`src/rtl/execute_muldiv_if.sv`:
```
// Operand/result bundle between the execute stage and the iterative RV32M mul/div unit.
// The master drives operands and control; the slave (mul/div unit) drives busy/done/result.
interface execute_muldiv_if #(
    parameter int unsigned XLEN = 32
);
    logic            E_md_valid_i;
    logic [2:0]      E_md_op_i;
    logic [XLEN-1:0] E_rs1_data_i;
    logic [XLEN-1:0] E_rs2_data_i;
    logic            E_md_kill_i;
    logic            E_md_busy_o;
    logic            E_md_done_o;
    logic [XLEN-1:0] E_md_result_o;

    modport master (
        output E_md_valid_i, E_md_op_i, E_rs1_data_i, E_rs2_data_i, E_md_kill_i,
        input  E_md_busy_o, E_md_done_o, E_md_result_o
    );

    modport slave (
        input  E_md_valid_i, E_md_op_i, E_rs1_data_i, E_rs2_data_i, E_md_kill_i,
        output E_md_busy_o, E_md_done_o, E_md_result_o
    );
endinterface

```
`src/rtl/execute_muldiv.sv`:
```
// Iterative RV32M multiply/divide unit: radix-2 shift-add multiply, restoring divide, XLEN steps.
// Optional macro DIV_EARLY_OUT_EN: divides with |rs1| < |rs2| finish in one cycle.
module execute_muldiv #(
    parameter int unsigned XLEN = 32
) (
    input  logic              clk_i,
    input  logic              rst,
    execute_muldiv_if.slave   bus
);
    localparam int unsigned CW = $clog2(XLEN);
    localparam int unsigned PW = 2 * XLEN;

    typedef enum logic [1:0] {S_IDLE, S_CALC, S_DONE} state_t;

    state_t          r_state, w_state_nxt;
    logic [CW-1:0]   r_count, w_count_nxt;
    logic [2:0]      r_op, w_op_nxt;
    logic            r_neg, w_neg_nxt;
    logic            r_neg_rem, w_neg_rem_nxt;
    logic [XLEN-1:0] r_b, w_b_nxt;
    logic [PW-1:0]   r_acc, w_acc_nxt;
    logic [XLEN-1:0] r_result, w_result_nxt;
    logic            r_done, w_done_nxt;

    logic [2:0]      w_op;
    logic [XLEN-1:0] w_rs1, w_rs2, w_mag_a, w_mag_b, w_special_res;
    logic            w_start, w_a_signed, w_b_signed, w_sa, w_sb;
    logic            w_is_div, w_div0, w_ovf, w_early, w_special;

    assign w_op  = bus.E_md_op_i;
    assign w_rs1 = bus.E_rs1_data_i;
    assign w_rs2 = bus.E_rs2_data_i;

    assign w_start    = (r_state == S_IDLE) && bus.E_md_valid_i && !bus.E_md_kill_i;
    assign w_a_signed = (w_op != 3'd3) && (w_op != 3'd5) && (w_op != 3'd7);
    assign w_b_signed = (w_op == 3'd0) || (w_op == 3'd1) || (w_op == 3'd4) || (w_op == 3'd6);
    assign w_sa       = w_a_signed && w_rs1[XLEN-1];
    assign w_sb       = w_b_signed && w_rs2[XLEN-1];
    assign w_mag_a    = w_sa ? (XLEN'(0) - w_rs1) : w_rs1;
    assign w_mag_b    = w_sb ? (XLEN'(0) - w_rs2) : w_rs2;

    // Divides that resolve without iterating
    assign w_is_div = w_op[2];
    assign w_div0   = w_is_div && (w_rs2 == '0);
    assign w_ovf    = w_is_div && !w_op[0] && (w_rs1 == {1'b1, {(XLEN-1){1'b0}}}) && (w_rs2 == '1);
`ifdef DIV_EARLY_OUT_EN
    assign w_early  = w_is_div && (w_rs2 != '0) && (w_mag_a < w_mag_b);
`else
    assign w_early  = 1'b0;
`endif
    assign w_special = w_div0 || w_ovf || w_early;

    always_comb begin
        w_special_res = '0;
        if (w_div0)      w_special_res = w_op[1] ? w_rs1 : '1;
        else if (w_ovf)  w_special_res = w_op[1] ? '0 : w_rs1;
        else if (w_early) w_special_res = w_op[1] ? w_rs1 : '0;
    end

    // One iteration: hi half is product-high / partial remainder, lo half is multiplier / quotient
    logic [XLEN:0]   w_madd, w_dsh, w_ddiff;
    logic            w_dge;
    logic [PW-1:0]   w_mstep, w_dstep, w_step, w_prod_fix;
    logic [XLEN-1:0] w_q, w_r, w_mul_res, w_div_res, w_final;

    assign w_madd  = {1'b0, r_acc[PW-1:XLEN]} + (r_acc[0] ? {1'b0, r_b} : '0);
    assign w_mstep = {w_madd, r_acc[XLEN-1:1]};
    assign w_dsh   = {r_acc[PW-1:XLEN], r_acc[XLEN-1]};
    assign w_ddiff = w_dsh - {1'b0, r_b};
    assign w_dge   = !w_ddiff[XLEN];
    assign w_dstep = {(w_dge ? w_ddiff[XLEN-1:0] : w_dsh[XLEN-1:0]), r_acc[XLEN-2:0], w_dge};
    assign w_step  = r_op[2] ? w_dstep : w_mstep;

    assign w_prod_fix = r_neg ? (PW'(0) - w_step) : w_step;
    assign w_mul_res  = (r_op[1:0] == 2'b00) ? w_prod_fix[XLEN-1:0] : w_prod_fix[PW-1:XLEN];
    assign w_q        = w_step[XLEN-1:0];
    assign w_r        = w_step[PW-1:XLEN];
    assign w_div_res  = r_op[1] ? (r_neg_rem ? (XLEN'(0) - w_r) : w_r)
                                : (r_neg     ? (XLEN'(0) - w_q) : w_q);
    assign w_final    = r_op[2] ? w_div_res : w_mul_res;

    always_ff @(posedge clk_i or posedge rst) begin
        if (rst) r_state <= S_IDLE;
        else     r_state <= w_state_nxt;
    end

    always_comb begin
        w_state_nxt   = r_state;
        w_count_nxt   = r_count;
        w_op_nxt      = r_op;
        w_neg_nxt     = r_neg;
        w_neg_rem_nxt = r_neg_rem;
        w_b_nxt       = r_b;
        w_acc_nxt     = r_acc;
        w_result_nxt  = r_result;
        w_done_nxt    = 1'b0;
        if (bus.E_md_kill_i) begin
            w_state_nxt = S_IDLE;
        end else begin
            case (r_state)
                S_IDLE: begin
                    if (bus.E_md_valid_i) begin
                        if (w_special) begin
                            w_result_nxt = w_special_res;
                            w_done_nxt   = 1'b1;
                            w_state_nxt  = S_DONE;
                        end else begin
                            w_op_nxt      = w_op;
                            w_neg_nxt     = w_sa ^ w_sb;
                            w_neg_rem_nxt = w_sa;
                            w_b_nxt       = w_is_div ? w_mag_b : w_mag_a;
                            w_acc_nxt     = {{XLEN{1'b0}}, (w_is_div ? w_mag_a : w_mag_b)};
                            w_count_nxt   = '0;
                            w_state_nxt   = S_CALC;
                        end
                    end
                end
                S_CALC: begin
                    w_acc_nxt   = w_step;
                    w_count_nxt = r_count + CW'(1);
                    if (r_count == CW'(XLEN - 1)) begin
                        w_result_nxt = w_final;
                        w_done_nxt   = 1'b1;
                        w_state_nxt  = S_DONE;
                    end
                end
                S_DONE:  w_state_nxt = S_IDLE;
                default: w_state_nxt = S_IDLE;
            endcase
        end
    end

    always_ff @(posedge clk_i or posedge rst) begin
        if (rst) begin
            r_count   <= '0;
            r_op      <= '0;
            r_neg     <= 1'b0;
            r_neg_rem <= 1'b0;
            r_b       <= '0;
            r_acc     <= '0;
            r_result  <= '0;
            r_done    <= 1'b0;
        end else begin
            r_count   <= w_count_nxt;
            r_op      <= w_op_nxt;
            r_neg     <= w_neg_nxt;
            r_neg_rem <= w_neg_rem_nxt;
            r_b       <= w_b_nxt;
            r_acc     <= w_acc_nxt;
            r_result  <= w_result_nxt;
            r_done    <= w_done_nxt;
        end
    end

    assign bus.E_md_busy_o   = w_start || (r_state == S_CALC);
    assign bus.E_md_done_o   = r_done;
    assign bus.E_md_result_o = r_result;
endmodule

```
`src/flat_wrapper.sv`:
```
// flat-port wrapper written by rule: the top's interface ports become plain ports
module execute_muldiv_flat 
#(
    parameter int unsigned XLEN = 32
)
  (clk_i, rst, bus_E_md_valid_i, bus_E_md_op_i, bus_E_rs1_data_i, bus_E_rs2_data_i, bus_E_md_kill_i, bus_E_md_busy_o, bus_E_md_done_o, bus_E_md_result_o);
  execute_muldiv_if #(.XLEN(XLEN)) bus_i ();
  input  logic clk_i;
  input  logic rst;
  input wire logic [$bits(bus_i.E_md_valid_i)-1:0] bus_E_md_valid_i;
  input wire logic [$bits(bus_i.E_md_op_i)-1:0] bus_E_md_op_i;
  input wire logic [$bits(bus_i.E_rs1_data_i)-1:0] bus_E_rs1_data_i;
  input wire logic [$bits(bus_i.E_rs2_data_i)-1:0] bus_E_rs2_data_i;
  input wire logic [$bits(bus_i.E_md_kill_i)-1:0] bus_E_md_kill_i;
  output wire logic [$bits(bus_i.E_md_busy_o)-1:0] bus_E_md_busy_o;
  output wire logic [$bits(bus_i.E_md_done_o)-1:0] bus_E_md_done_o;
  output wire logic [$bits(bus_i.E_md_result_o)-1:0] bus_E_md_result_o;
  assign bus_i.E_md_valid_i = bus_E_md_valid_i;
  assign bus_i.E_md_op_i = bus_E_md_op_i;
  assign bus_i.E_rs1_data_i = bus_E_rs1_data_i;
  assign bus_i.E_rs2_data_i = bus_E_rs2_data_i;
  assign bus_i.E_md_kill_i = bus_E_md_kill_i;
  assign bus_E_md_busy_o = bus_i.E_md_busy_o;
  assign bus_E_md_done_o = bus_i.E_md_done_o;
  assign bus_E_md_result_o = bus_i.E_md_result_o;
  execute_muldiv #(.XLEN(XLEN)) u_core (.clk_i(clk_i), .rst(rst), .bus(bus_i));
endmodule
```
`config.mk`:
```
export PLATFORM = asap7
export DESIGN_NAME = execute_muldiv_flat
export DESIGN_NICKNAME = d
export VERILOG_FILES = /design/src/rtl/execute_muldiv_if.sv /design/src/rtl/execute_muldiv.sv /design/src/flat_wrapper.sv
export SDC_FILE = /design/constraint.sdc
export NUM_CORES = 1
export LEC_CHECK = 0
export BUFFER_PORTS_ARGS = -buffer_cell BUFx2_ASAP7_75t_R
export CAP_MARGIN = 20
export CORE_ASPECT_RATIO = 0.9
export CORE_UTILIZATION = 50
export CORNER = BC
export DETAILED_ROUTE_END_ITERATION = 16
export GPL_TIMING_DRIVEN = 0
export PLACE_DENSITY = 0.75
export SKIP_LAST_GASP = 1
export SLEW_MARGIN = 5
export SYNTH_ARGS = -nofsm -noshare
export SYNTH_HDL_FRONTEND = slang
export SYNTH_SLANG_ARGS = --single-unit
```
`constraint.sdc`:
```
# times in ps, capacitances in fF
create_clock -name clk_i -period 580 [get_ports clk_i]
set_input_delay 58 -clock clk_i [delete_from_list [all_inputs] [get_ports clk_i]]
set_output_delay 58 -clock clk_i [all_outputs]
set_load 1 [all_outputs]
```
==> results of run 1 <==
==> metrics by stage <==
step           hold WS [ps]  TNS, ps  instance area (sq um)
2_1_floorplan          37.2        0                    313
4_1_cts                1.01        0                    335
6_report               3.04        0                    336
5_1_grt                2.98        0                    336
3_3_place_gp           39.8    -1447                    327
3_5_place_dp           39.7    -1560                    328
==> layer usage <==
metal,up-vias,global-route usage (%),routed length (microns)
M3,3225,31.4,4660
M5,8,5.10,465
M7,-,0,0
M2,15300,38.1,3220
M4,350,8.10,2070
M6,2,0.130,12
M1,9636,-,-
==> cells in the final DEF (no fill, tap or decap), types with 55 or more instances in the layout <==
cell type,n
OA211x2,146
OA21x2,108
XNOR2x2,189
BUFx2,294
DFFASRHQNx1,141
AO32x1,57
NOR2x1,102
XOR2x2,75
AND4x1,55
AO21x1,271
OR3x1,85
AOI21x1,66
AND3x1,127
NAND2x1,162
INVx1,156
TIEHIx1,141
AND2x2,230
OR2x2,86
==> critical path, stage by stage, from the launching register on <==
cell and delay (ps):
DFFASRHQNx1 50, INVx1 19, AND2x2 19, FAx1 22
MAJx2 29, MAJx2 22, AO21x1 23, NAND3x1 19
AO21x1 26, OA21x2 19, BUFx2 23, XNOR2x2 29
BUFx2 28, OR3x1 33, AOI211x1 25, BUFx2 31
AND3x1 37, AO21x1 21, XNOR2x2 25, AO221x1 20
OA211x2 25, AOI21x1 10
==> repair_timing <==
action / 4_1_cts / 5_1_grt
endpoints found under the hold margin: 0 / 0
pin swaps: 0 / 3
setup buffers: 0 / 8
endpoints found under the setup margin: 25 / 19
resized for setup: 3 / 7
hold buffers: 0 / 0
==> worst paths after layout <==
kind	from	endpoint	slack, ps
worst max-delay path	u_core.r_b[0]	u_core.bus.E_md_result_o[15]	5
worst max register to register	u_core.r_b[0]	u_core.bus.E_md_result_o[15]	5
max in group asynchronous	rst	u_core.bus.E_md_result_o[9]	460
worst min register to register	u_core.bus.E_md_result_o[15]	u_core.bus.E_md_result_o[15]	40
worst min-delay path	rst	u_core.r_b[12]	3
min in group clk_i	bus_E_md_op_i[0]	u_core.r_op[0]	8
==> state kept, by name, summed over array words and instances, names as in the netlist <==
signal                    flops
u_core.r_b                   32
u_core.bus.E_md_done_o        1
u_core.r_neg                  1
u_core.r_op                   3
u_core.r_state                2
u_core.r_acc                 64
u_core.r_count                5
u_core.r_neg_rem              1
u_core.bus.E_md_result_o     32
==> power by group through the flow <==
| stage | clock network (mW) | registers, mW | logic (mW) |
|---|---|---|---|
| after global placement | 0 | 0.536 | 2.97 |
| after CTS | 0.499 | 0.527 | 3.01 |
| final | 0.501 | 0.527 | 3.10 |
| after floorplan | 0 | 0.526 | 2.56 |
| after global routing | 0.514 | 0.532 | 3.15 |
| after detailed placement | 0 | 0.533 | 3.00 |
==> area by class of cell <==
| class | count | share of cell area, % |
|---|---|---|
| plain buffers | 198 | 4.38 |
| repair buffers | 112 | 2.69 |
| clock inverters | 10 | 0.348 |
| clock buffers | 21 | 1.76 |
| multi-input cells | 2083 | 69.1 |
| inverters | 158 | 2.08 |
| flip-flops and latches | 141 | 15.9 |
| well taps | 216 | 1.88 |
| tie cells | 141 | 1.84 |
==> logic make-up (layout without fill, tap and decap cells) <==
kind of cell	count (synthesis)	count (layout)	synth area share (%)
other	1	141	0.0142
DFF	141	141	17.4
buffers and inverters	359	499	7.09
AOI/OAI and AO/OA	857	857	32.6
xor gates and xnor gates	264	264	13.8
adders and majority gates	34	34	1.50
and+or+nand+nor	928	928	27.6
==> results.cfg, run 1 <==
[power_and_ir_drop]
ir_drop_uv = 4530
clkPwrFrac_pct = 12.1
power.switching_mw = 1.92
power_frac_seq_pct = 12.8
swShare_pct = 46.6
total_power_mw = 4.12
power_density_nw_per_um2 = 12300
cellLeakagePower_nw = 220
p_comb_share_pct = 75.1
p_int_mw = 2.20

[critical_path]
crit_type = register to register
start_kind = register
worst_setup_path_end_kind = register
critPathMaxFanout = 10
cp.arrival_ps = 625
required_ps = 630
worst-r2r-cell-count = 21

[placed_design]
hpwl_microns = 8440
pre_cts_ws_ps = -89.3
routabilityCongestion = 0.687
numPlacedInstances = 3044
port_buffers = 101

[synthesis]
synth_area_leaders = DFFASRHQNx1 17%, XNOR2x2 9.9%, AO21x1 7.7%
synth_seq_cells = 141
synth_top_flop_cell = DFFASRHQNx1
synth_area_sq_um = 307
ys_async_sr_fraction_pct = 100
synth_area_per_cell_sq_um = 0.119
synth_most_common_cell = AO21x1
netlist-cell-type-count = 47
ys_seq_area_share_pct = 17.4
synth.top_cells.by_count = 271 x AO21x1, 230 x AND2x2, 196 x BUFx2
yosys_warnings = 1
synth_largest_area_cell = DFFASRHQNx1
synth_top_area_share_pct = 17.4
syn_inst = 2584

[die]
die_x_microns = 28.1
ioPinCount = 105
start_util_pct = 50.7
die_y_microns = 25.5
std_cell_rows = 86
die-area_sq_um = 717
core_region_area_sq_um = 606

[clocking]
ctsHtreeMaxLevel = 4
clock_sinks = 141
clk_pin_slew_ps = 11
cts_buffers = 17
cts_buffer_depth = 2
insertion_delay_ps = 69
cts_root_buf = BUFx8
cts_tree = built

[layout]
multiInputGateArea_sq_um = 232
final_nets = 2925
utilization_pct = 55.4
fin_cells = 3080
drive_above_1_share_pct = 44.7
filler_cell_count = 3240
area_growth_pct = 9.32
regArea_sq_um = 53.5
diodes = 0

[global_routing]
overflow = 0
grt_pass1_vias = 23900
grt_start_max_net_pins = 49
track_usage_pct = 16.8
grt_pass1_wl_microns = 14600

[sta]
worstMarginPinSlew_ps = 112
max_slew_margin_pct = 64.9
slew_violations = 0
fin_worst_skew_ps = 12.2
setup_viol = 0
max_freq_mhz = 1740
rsz0062_at_grt = no
fin_ws_ps = 4.56
finalCriticalPeriod_ps = 575
hold_viol = 0
finalCritPeriodShare_pct = 99.2

[route]
postRouteAntennaNets = 0
wire_per_inst_microns = 3.38
drc = 0
dr.pass1.iters = 7
vias = 28500
detail_route.vias_per_cell = 9.26
routed_wl_microns = 10400
drt_first_iter_violations = 930

[worst_hold_path]
hp-class = primary input to asynchronous set/reset pin

[outcome]
status = complete, no violations

[run]
cap_violations = 0
Power figures use the tool's default switching activity.
==> run 2: changes to the inputs <==
- CORE_UTILIZATION: 50 -> 58
- PLACE_DENSITY: 0.75 -> 0.84
==> run 2 against run 1 <==
  * The run now ends with setup timing unresolved
  * Global-route usage is 2.2 points higher
  * Clock-buffer cell count is 1 lower
  * Sequential share of layout area rose by 0.074 points
  * Cell count is 1.9% lower
  * Combinational power is essentially flat
  * Worst setup slack got worse by 6.7 ps
  * Power about the same
==> results.cfg, run 2 (synthesis results as in run 1) <==
[critical_path]
start_kind = register
critPathMaxFanout = 10
critical_path.max_stage_delay_ps = 60
worst_setup_path_end_kind = register
crit_type = register to register
cp.arrival_ps = 639
required_ps = 637
critPathMostFrequentCell = AND3x1
crit_chain = INVx1 > NAND2x1 > AND3x1 > AND4x1 > AND3x1 > BUFx3 > INVx1 > OA21x2 > BUFx2 > XNOR2x2 > AOI221x1 > AOI211x1 > BUFx3 > BUFx2 > AND3x1 > AO21x1 > XNOR2x2 > AO221x1 > OA211x2 > AOI21x1
cp_slowest_cell = DFFASRHQNx1

[placed_design]
routabilityCongestion = 0.697
hpwl_microns = 8180
numPlacedInstances = 2987
port_buffers = 101

[sta]
fin_ws_ps = -2.10
hold_viol = 0
setup_viol = 2
rsz0062_at_grt = yes
worstMarginPinSlew_ps = 122
fin_worst_skew_ps = 24.6
max_freq_mhz = 1720
finalCriticalPeriod_ps = 582
slew_violations = 0
tns_ps = -2.63
finalCritPeriodShare_pct = 100
max_slew_margin_pct = 61.8

[layout]
final_cell_mix = 294 x BUFx2, 271 x AO21x1, 230 x AND2x2
area_growth_pct = 8.81
largest_reg_flops = 64
fin_cells = 3022
regArea_sq_um = 53.5
largest_register = u_core.r_acc
final_nets = 2922
diodes = 0
drive_above_1_share_pct = 44.6
final_common_cell = BUFx2
filler_cell_count = 2684
utilization_pct = 63.9
multiInputGateArea_sq_um = 232

[power_and_ir_drop]
ir_drop_uv = 3890
cellLeakagePower_nw = 220
power_density_nw_per_um2 = 12300

[route]
wl_m4_microns = 2280
vias = 28700
routed_wl_microns = 10200
dr.pass1.iters = 6
m3_length_microns = 4550
drt-m2-wl_microns = 2830
drc = 0
wire_per_inst_microns = 3.37
postRouteAntennaNets = 0
drt_first_iter_violations = 807
detail_route.vias_per_cell = 9.50

[clocking]
clk_pin_slew_ps = 12
clock_sinks = 141
cts_tree = built
ctsHtreeMaxLevel = 4
cts_buffer_depth = 2
insertion_delay_ps = 77
cts_root_buf = BUFx8
cts_buffers = 17

[global_routing]
track_usage_pct = 19.0
grt_pass1_vias = 24300
use_m2_pct = 41.6
grt_pass1_wl_microns = 14500
m3_usage_pct = 35.9
overflow = 0
busiest_layer = M2
grt_start_max_net_pins = 54
m4_usage_pct = 10.5

[worst_hold_path]
hp-class = primary input to register

[die]
core_region_area_sq_um = 523
die_y_microns = 23.8
std_cell_rows = 80
start_util_pct = 58.7
die-area_sq_um = 625
ioPinCount = 105
die_x_microns = 26.2

[outcome]
violations = setup timing
status = finished, violations left

[run]
cap_violations = 0
run 2: cell types whose count changed in the layout (fill, tap and decap cells not counted):
cell          change
BUFx3             -4
AND4x1            +1
AND4x2            -1
BUFx16f           -1
BUFx4f            +1
CKINVDCx5p33      +1
CKINVDCx6p67      +1
INVx4             +1
INVx5             -1
OR3x1             +1
OR3x2             -1
run 2: cell type report:
cell class,count,share of cell area (%)
clock buffers,20,1.75
flip-flops and latches,141,16.0
plain buffers,199,4.43
well taps,160,1.40
tie cells,141,1.85
repair buffers,108,2.52
inverters,158,2.09
clock inverters,12,0.546
multi-input cells,2083,69.4
run 2: routing by layer:
| layer | up-vias | share of wire, % |
|---|---|---|
| M7 | - | 0 |
| M6 | 2 | 0.30 |
| M5 | 34 | 4.9 |
| M4 | 466 | 22 |
| M3 | 3522 | 45 |
| M2 | 15100 | 28 |
| M1 | 9631 | - |
run 2: path summary, 6_finish.rpt:
path	start	depth (start not counted)	to	slack (ps)
hold reg to reg	u_core.bus.E_md_result_o[1]	1	u_core.bus.E_md_result_o[1]	40
hold / removal	bus_E_md_op_i[1]	2	u_core.r_op[1]	4
setup reg to reg	u_core.r_acc[59]	20	u_core.bus.E_md_result_o[15]	-2
max in group asynchronous	rst	3	u_core.bus.E_md_result_o[22]	474
min in group asynchronous	rst	2	u_core.r_b[9]	10
setup / recovery	u_core.r_acc[59]	20	u_core.bus.E_md_result_o[15]	-2
run 2: where the power goes:
group          switching [mW]  internal, mW  total [mW]
logic                    1.65          1.44        3.08
clock network           0.203         0.310       0.512
registers              0.0730         0.455       0.528
run 2: timing repair:
item,4_1_cts,5_1_grt
pin swaps,1,1
setup buffers,1,3
endpoints found under the setup margin,25,8
hold buffers,0,1
resized for setup,8,2
endpoints found under the hold margin,0,1
cloned,0,0
run 2: critical path, delay by kind of cell, from the launching register on:
family / cells / cell delay [ps]
compound gates: 7 / 155
buf+inv: 6 / 137
xor+xnor: 2 / 62
flops: 1 / 60
simple gates: 5 / 136
run 2: stage by stage:
step / hold slack [ps] / power [mW] / area, sq um / setup WS, ps
floorplan: 37.2 / 3.08 / 313 / 0.133
global placement: 39.7 / 3.49 / 325 / -80.6
detailed placement: 39.9 / 3.52 / 326 / -88.3
finish: 4.19 / 4.12 / 334 / -2.10
global route: 5.51 / 4.18 / 334 / -3.69
CTS: 4.96 / 4.03 / 334 / -0.141
==> run 3: changes to the inputs <==
- CORE_UTILIZATION: 58 -> 64
- PLACE_DENSITY: 0.84 -> 0.87
- clock period: 580 -> 610 ps (I/O delays scaled with it)
==> run 3 against run 2 <==
  * Largest cell class unchanged
  * The flow now finishes without violations
  * Largest power group unchanged
  * Fmax fell by 1.8%
  * Sequential share of layout area rose by 0.068 points
  * Power fell by 5.7%
  * Sequential power fell by 5.1%
  * Flip-flop and latch count did not move
  * Die area fell by 8.6%
==> results.cfg, run 3 (synthesis results as in run 1) <==
[outcome]
status = complete, no violations

[power_and_ir_drop]
swShare_pct = 46.6
cellLeakagePower_nw = 219
clkPwrFrac_pct = 12.0
power_density_nw_per_um2 = 11700
p_comb_share_pct = 75.1
power_frac_seq_pct = 12.9
ir_drop_uv = 4280
power.switching_mw = 1.81
p_int_mw = 2.07

[layout]
area_growth_pct = 8.35
largest_register = u_core.r_acc
diodes = 0
fin_cells = 3010
final_cell_mix = 297 x BUFx2, 271 x AO21x1, 230 x AND2x2
largest_reg_flops = 64
drive_above_1_share_pct = 44.4
final_common_cell = BUFx2
final_nets = 2918

[sta]
fin_worst_skew_ps = 16.4
slew_violations = 0
finalCritPeriodShare_pct = 97.2
hold_viol = 0
max_slew_margin_pct = 63.9
fin_ws_ps = 17.3
max_freq_mhz = 1690
finalCriticalPeriod_ps = 593
worstMarginPinSlew_ps = 115
tns_ps = 0
rsz0062_at_grt = no
setup_viol = 0

[worst_hold_path]
hp-start = bus_E_md_op_i[0]
hp-class = primary input to register

[global_routing]
grt_pass1_vias = 24200
grt_start_max_net_pins = 46
overflow = 0
grt_pass1_wl_microns = 14300
track_usage_pct = 20.6

[die]
std_cell_rows = 76
start_util_pct = 64.9
die_y_microns = 22.8
ioPinCount = 105
die_x_microns = 25.1
die-area_sq_um = 571
core_region_area_sq_um = 473

[clocking]
cts_buffer_depth = 2
cts_buffers = 17
clock_sinks = 141
ctsHtreeMaxLevel = 4
cts_tree = built
clk_pin_slew_ps = 11
insertion_delay_ps = 73
cts_root_buf = BUFx8

[route]
dr.pass1.iters = 5
wl_m4_microns = 2340
wire_per_inst_microns = 3.34
detail_route.vias_per_cell = 9.47
postRouteAntennaNets = 0
drt_first_iter_violations = 936
m3_length_microns = 4450
drt-m2-wl_microns = 2720
drc = 0
vias = 28500
routed_wl_microns = 10100

[critical_path]
crit_type = register to register
critPathMaxFanout = 10
start_kind = register
rr_startpoint = u_core.r_acc[59]
worst_setup_path_end_kind = register
critPathLaunch = u_core.r_acc[59]
required_ps = 664
cp.arrival_ps = 646

[placed_design]
port_buffers = 101
routabilityCongestion = 0.703
pre_cts_ws_ps = -68.5
hpwl_microns = 8100
numPlacedInstances = 2980

[run]
cap_violations = 0
## run 3: cell count changes in the layout (fill, tap and decap cells not counted), sizes merged
cell,delta
CKINVDC,-3
BUF,-3
INV,+2
## run 3: through the flow
stage,power (mW),util [%],cell area [sq um],hold WS [ps]
6_report,3.89,70.3,333,6.31
3_5_place_dp,3.34,68.9,326,40.2
3_3_place_gp,3.30,68.7,325,39.9
2_1_floorplan,2.93,-,313,37.2
5_1_grt,3.94,70.3,333,7.21
4_1_cts,3.80,70.3,333,10.3
## run 3: routing by layer
metal  up-vias  track usage (%)  share of wire (%)
M1        9623                -                  -
M2       14800             44.5                 27
M6           2            0.268               0.60
M4         492             11.7                 23
M7           -                0                  0
M5          50             6.69                4.9
M3        3554             38.6                 44
## run 3: power groups by stage
| stage | clock (mW) | sequential, mW | combinational [mW] |
|---|---|---|---|
| floorplan | 0 | 0.500 | 2.43 |
| global route | 0.477 | 0.506 | 2.96 |
| finish | 0.467 | 0.501 | 2.92 |
| detailed placement | 0 | 0.507 | 2.83 |
| global placement | 0 | 0.509 | 2.80 |
| CTS | 0.462 | 0.501 | 2.84 |
## run 3: layout make-up
class	instances	area (sq um)
inverters	158	6.97
multi-input cells	2083	232
repair buffers	105	8.40
fillers	2409	141
tie cells	141	6.17
clock inverters	11	1.01
well taps	152	4.43
clock buffers	21	5.76
plain buffers	198	14.6
flip-flops and latches	141	53.5
## run 3: worst max-delay path, stage by stage (launching register included)
cell,delay [ps]
DFFASRHQNx1,60
INVx1,26
NAND2x1,18
AND3x1,26
AND4x1,33
AND3x1,25
BUFx3,23
INVx1,20
OA21x2,20
BUFx2,23
XNOR2x2,37
AOI221x1,42
AOI211x1,43
BUFx2,34
AND3x1,36
AO21x1,21
XNOR2x2,25
AO221x1,21
OA211x2,25
AOI21x1,10
## run 3: path summary, 6_finish.rpt
| check | to | slack (ps) | cells after the start |
|---|---|---|---|
| max | u_core.bus.E_md_result_o[15] | 17 | 19 |
| min | u_core.r_op[0] | 6 | 2 |
| max reg2reg | u_core.bus.E_md_result_o[15] | 17 | 19 |
| min reg2reg | u_core.bus.E_md_result_o[1] | 40 | 1 |
| max in group asynchronous | u_core.bus.E_md_result_o[23] | 504 | 5 |
| min in group asynchronous | u_core.r_acc[12] | 14 | 3 |
## run 3: repair_timing
item / in CTS / in global routing
setup buffers: 0 / 0
hold buffers: 1 / 0
resized for setup: 6 / 0
pin swaps: 0 / 0
hold endpoints to repair: 7 / 0
endpoints found under the setup margin: 23 / 10
